<file path="src/rtl/mem_port_arbiter.sv">
// Single-port memory arbiter: one data access then one fetch per pipeline advance, with handshake watchdog.
// Define MEM_PORT_ARB_PERF_EN to add stall/access performance counters.
module mem_port_arbiter #(
    parameter int unsigned AW      = 32,
    parameter int unsigned DW      = 32,
    parameter int unsigned TIMEOUT = 64
) (
    input  logic          clk,
    input  logic          reset,
    input  logic [AW-1:0] PCF,
    input  logic [AW-1:0] ALUOutM,
    input  logic [DW-1:0] WriteDataM,
    input  logic          MemWriteM,
    input  logic          MemtoRegM,
    output logic [DW-1:0] ImmRD,
    output logic [DW-1:0] DmmRD,
    output logic          mem_stall,
    output logic          mem_req,
    output logic          mem_we,
    output logic [AW-1:0] mem_addr,
    output logic [DW-1:0] mem_wdata,
    input  logic [DW-1:0] mem_rdata,
    input  logic          mem_ack,
`ifdef MEM_PORT_ARB_PERF_EN
    output logic [31:0]   perf_stall_cycles,
    output logic [31:0]   perf_data_acc,
    output logic [31:0]   perf_fetch_acc,
`endif
    output logic          mem_err
);

    localparam int unsigned CNT_W    = 32;
    localparam logic [CNT_W-1:0] TMO_LAST = (TIMEOUT == 0) ? CNT_W'(0) : CNT_W'(TIMEOUT - 1);

    typedef enum logic [2:0] {
        ARB     = 3'd0,
        D_ACC   = 3'd1,
        I_ACC   = 3'd2,
        RELEASE = 3'd3,
        ERR     = 3'd4
    } state_t;

    state_t           r_state;
    logic [DW-1:0]    r_imm_rd;
    logic [DW-1:0]    r_dmm_rd;
    logic             r_err;
    logic [CNT_W-1:0] r_tmo_cnt;

    logic w_d_need;
    logic w_is_load;
    logic w_tmo_hit;

    assign w_d_need  = MemWriteM | MemtoRegM;
    assign w_is_load = MemtoRegM & ~MemWriteM;  // a simultaneous store takes priority
    assign w_tmo_hit = (TIMEOUT != 0) && (r_tmo_cnt == TMO_LAST);

    always_ff @(posedge clk or negedge reset) begin
        if (!reset) begin
            r_state   <= ARB;
            r_imm_rd  <= '0;
            r_dmm_rd  <= '0;
            r_err     <= 1'b0;
            r_tmo_cnt <= '0;
        end else begin
            case (r_state)
                ARB: begin
                    r_tmo_cnt <= '0;
                    r_state   <= w_d_need ? D_ACC : I_ACC;
                end
                D_ACC: begin
                    if (mem_ack) begin
                        if (w_is_load) r_dmm_rd <= mem_rdata;
                        r_tmo_cnt <= '0;
                        r_state   <= I_ACC;
                    end else if (w_tmo_hit) begin
                        r_err     <= 1'b1;
                        r_tmo_cnt <= '0;
                        r_state   <= ERR;
                    end else begin
                        r_tmo_cnt <= r_tmo_cnt + CNT_W'(1);
                    end
                end
                I_ACC: begin
                    if (mem_ack) begin
                        r_imm_rd  <= mem_rdata;
                        r_tmo_cnt <= '0;
                        r_state   <= RELEASE;
                    end else if (w_tmo_hit) begin
                        r_err     <= 1'b1;
                        r_tmo_cnt <= '0;
                        r_state   <= ERR;
                    end else begin
                        r_tmo_cnt <= r_tmo_cnt + CNT_W'(1);
                    end
                end
                RELEASE: begin
                    r_tmo_cnt <= '0;
                    r_state   <= ARB;
                end
                ERR: begin
                    r_state <= ERR;
                end
                default: begin
                    r_tmo_cnt <= '0;
                    r_state   <= ARB;
                end
            endcase
        end
    end

    // Memory-side outputs follow the frozen pipeline inputs combinationally from state.
    always_comb begin
        mem_req   = 1'b0;
        mem_we    = 1'b0;
        mem_addr  = '0;
        mem_wdata = '0;
        case (r_state)
            D_ACC: begin
                mem_req   = 1'b1;
                mem_we    = MemWriteM;
                mem_addr  = ALUOutM;
                mem_wdata = WriteDataM;
            end
            I_ACC: begin
                mem_req  = 1'b1;
                mem_addr = PCF;
            end
            default: begin
                mem_req = 1'b0;
            end
        endcase
    end

    assign mem_stall = (r_state != RELEASE);
    assign ImmRD     = r_imm_rd;
    assign DmmRD     = r_dmm_rd;
    assign mem_err   = r_err;

`ifdef MEM_PORT_ARB_PERF_EN
    logic [31:0] r_perf_stall;
    logic [31:0] r_perf_data;
    logic [31:0] r_perf_fetch;

    always_ff @(posedge clk or negedge reset) begin
        if (!reset) begin
            r_perf_stall <= '0;
            r_perf_data  <= '0;
            r_perf_fetch <= '0;
        end else begin
            if (mem_stall) r_perf_stall <= r_perf_stall + 32'd1;
            if ((r_state == D_ACC) && mem_ack) r_perf_data <= r_perf_data + 32'd1;
            if ((r_state == I_ACC) && mem_ack) r_perf_fetch <= r_perf_fetch + 32'd1;
        end
    end

    assign perf_stall_cycles = r_perf_stall;
    assign perf_data_acc     = r_perf_data;
    assign perf_fetch_acc    = r_perf_fetch;
`endif

endmodule

</file>
<file path="config.mk">
export PLATFORM = asap7
export DESIGN_NAME = mem_port_arbiter
export DESIGN_NICKNAME = d
export VERILOG_FILES = /design/src/rtl/mem_port_arbiter.sv
export SDC_FILE = /design/constraint.sdc
export NUM_CORES = 1
export LEC_CHECK = 0
export BUFFER_PORTS_ARGS = -buffer_cell BUFx4_ASAP7_75t_R
export CORE_AREA = 1 1 14.2 14.4
export CORNER = BC
export CTS_CLUSTER_SIZE = 40
export DETAILED_ROUTE_END_ITERATION = 7
export DIE_AREA = 0 0 15.2 15.4
export GPL_ROUTABILITY_DRIVEN = 0
export PLACE_DENSITY = 0.88
export SLEW_MARGIN = 20
export SYNTH_ARGS = -nofsm -noshare
export SYNTH_HDL_FRONTEND = slang
export SYNTH_SLANG_ARGS = --single-unit
</file>
<file path="constraint.sdc">
# times in ps, capacitances in fF
create_clock -name clk -period 210 [get_ports clk]
set_input_delay 31.5 -clock clk [delete_from_list [all_inputs] [get_ports clk]]
set_output_delay 31.5 -clock clk [all_outputs]
set_load 2 [all_outputs]
</file>
==> impl_metrics.tcl <==
set metrics [dict create \
    status "finished, violations left" \
    failed_checks "setup timing" \
    io_pins 265 \
    cp.arrival_ps 204 \
    finalNonFillerCells 1106 \
    routedWlPerCell_um 2.20 \
    globalRouteTotalUtil_pct 11.8 \
    fp.coreArea_um2 174 \
    wl_mm 2.44 \
    clock-sinks 100 \
    synthXorXnorAreaFrac_pct 1.88 \
    rows 49 \
    reg2reg_depth 5 \
    post-route-util_pct 73.2 \
    die_h_um 15.4 \
    synthCells 536 \
    syn_area_per_cell_um2 0.144 \
    grt_max_degree 53 \
    crit_type "register to primary output" \
    synthTopCellsByArea "DFFASRHQNx1 (49%), AO21x1 (7.4%), NOR2x1 (7.3%)" \
    cp_max_fo 11 \
    final.setup.worst_slack_ps -25.5 \
    critPathRequiredTime_ps 179 \
    final_nets 1136 \
    grt_pass1_vias 6673 \
    viasPerCell 6.53 \
    dpl.hpwl_mm 1.68 \
    die_width_um 15.2 \
    clock_latency_ps 49 \
    drtIter0Drc 257 \
    clkTransAtPathRegs_ps 22 \
    initial_core_util_pct 44.3 \
    yosysTopAreaCell "DFFASRHQNx1" \
    rrSetupSlack_ps -16 \
    wirelength_m2_um 799 \
    startpoint_type "register" \
    postRouteAntennaNets 0 \
    drc_errors 0 \
    setup_tns_ps -1570 \
    drive_gt1_share_pct 52.9 \
    yosysUniqueCellTypes 33 \
    clock_path_buffers 2 \
    grt_pass1_wl_mm 3.55 \
    m3_length_mm 1.14 \
    yosysTopAreaCellShare_pct 49.3 \
    design_area_um2 127 \
    syn_to_final_growth_pct 65.1 \
    power.leakage_nw 76.3 \
    placed_cell_area_um2 114 \
    reg2reg_from "r_tmo_cnt[8]$_DFFE_PN0N_" \
    fmax_mhz 4250 \
    finClkSkew_ps 3.72 \
    fin_crit_sh_pct 112 \
    drtPass1Iterations 4 \
    min_period_ps 236 \
    vias 7226 \
    irDropWorstVdd_v 0.00824 \
    dpl.cell_count 1018 \
    synth-simple-area-share_pct 23.9 \
    slew_headroom_pct 56.6 \
    yosysSeqAreaShare_pct 49.3 \
    setup_viol 97 \
    drv_cap 0 \
    whs_ps 3.77 \
    portBuffers 264 \
    hold_class "primary input to asynchronous set/reset pin" \
    drv_slew 0 \
    tritoncts "done" \
    ys_ff_latch 100 \
    timing.rr.end "r_tmo_cnt[24]$_DFFE_PN0N_" \
    synth_comb_area_leader "simple AND/OR/NAND/NOR gates" \
    tightest_slew_ps 139 \
    synth_adder_area_share_pct 0 \
    preCtsSetupSlack_ps -12.4 \
    grt_overflow_total 0 \
    cts_root_buf "BUFx4" \
    yosys_warnings 1 \
    cp-end-kind "primary output" \
    worstSetupStartpoint "r_state[0]$_DFF_PN0_" \
    dieArea_um2 234 \
    synth_compound_area_share_pct 17.0 \
    power_density_mw_per_mm2 35000 \
    hold_viol 0 \
    dr_wl_m4_um 341 \
    cts_made_buffers 9 \
    rsz0062_at_grt "yes" \
    cts_htree_levels 3 \
    antenna_cells 0 \
    total_power_mw 4.44 \
    syn_area_um2 77.0 \
]
## power breakdown
part           leakage (nW)  switching, mW  internal (mW)
logic                  63.5           1.13           1.67
registers              11.1          0.198          0.969
clock network          1.73          0.249          0.230
total                  76.3           1.57           2.87
## placed cells by master (no fill, tap or decap), types with 10 or more instances in the layout
master | Yosys | final
BUFx6f | 3 | 66
TIEHIx1 | 1 | 100
AO22x2 | 0 | 32
AO21x1 | 65 | 64
NOR2x1 | 64 | 58
INVx1 | 75 | 73
BUFx4 | 0 | 231
DFFASRHQNx1 | 100 | 100
AND3x1 | 22 | 20
NAND2x1 | 12 | 12
AND2x2 | 35 | 27
BUFx3 | 8 | 58
BUFx2 | 22 | 33
OAI21x1 | 14 | 14
OR3x1 | 10 | 10
AND2x4 | 8 | 16
## cell usage after synthesis (all sizes together)
library cell	number
AO22	32
AND2	43
BUF	33
AND4	6
OR3	11
OA21	3
DFFASRHQN	100
INV	75
AO211	1
AOI21	3
OAI21	14
OR5	5
XOR2	9
NOR2	64
OR2	10
AO21	65
OR4	14
AND3	25
OA211	6
TIEHI	1
NOR3	1
NAND2	12
AND5	3
## how the worst max path moves through the flow
stage,endpoint,slack (ps),depth (start not counted)
2_1_floorplan,r_tmo_cnt[24]$_DFFE_PN0N_,-19,5
3_3_place_gp,r_tmo_cnt[24]$_DFFE_PN0N_,-11,5
3_5_place_dp,r_tmo_cnt[24]$_DFFE_PN0N_,-12,5
4_1_cts,mem_wdata[23],-21,5
5_1_grt,mem_wdata[14],-32,5
6_report,mem_wdata[19],-26,5
## worst max-delay path, cell delays in order (launching register included)
cell	delay [ps]
DFFASRHQNx1	52
INVx2	14
AND3x4	28
BUFx6f	19
AND2x2	17
BUFx4	18
## cells by family (layout without fill, tap and decap cells)
group                  after synthesis  after routing
AND/OR/NAND/NOR                    194            195
other                                1            100
flip-flops                         100            100
buffers and inverters              108            479
AO/OA/AOI/OAI                      124            125
XOR/XNOR                             9              9
## timing repair
item                                   in CTS  in global routing
setup buffers                              10                 14
setup endpoints to repair                  88                122
gates resized for setup                   161                 30
cloned                                     12                  5
pin swaps                                  35                 30
hold buffers                               33                  0
endpoints found under the hold margin      70                  0
## sequential cells by signal, summed over array words and instances, names as in the netlist
register	count
ImmRD	32
DmmRD	32
mem_err	1
r_state	3
r_tmo_cnt	32
## metal layers
metal	GRT usage [%]	share of wire, %	up-vias
M7	0	0	-
M2	27.6	33	3706
M4	4.07	14	203
M5	5.19	6.6	0
M6	0	0	0
M3	21.9	47	713
M1	-	-	2604
## cell type report
type | instances | area, um2
Multi-Input combinational cell | 329 | 34.8
Sequential cell | 100 | 37.9
Clock buffer | 13 | 1.79
Tap cell | 98 | 2.86
Clock inverter | 3 | 0.277
Tie cell | 100 | 4.37
Timing Repair Buffer | 388 | 41.7
Fill cell | 701 | 46.6
Inverter | 75 | 3.31
No activity file was read; power rests on OpenSTA's default activity.
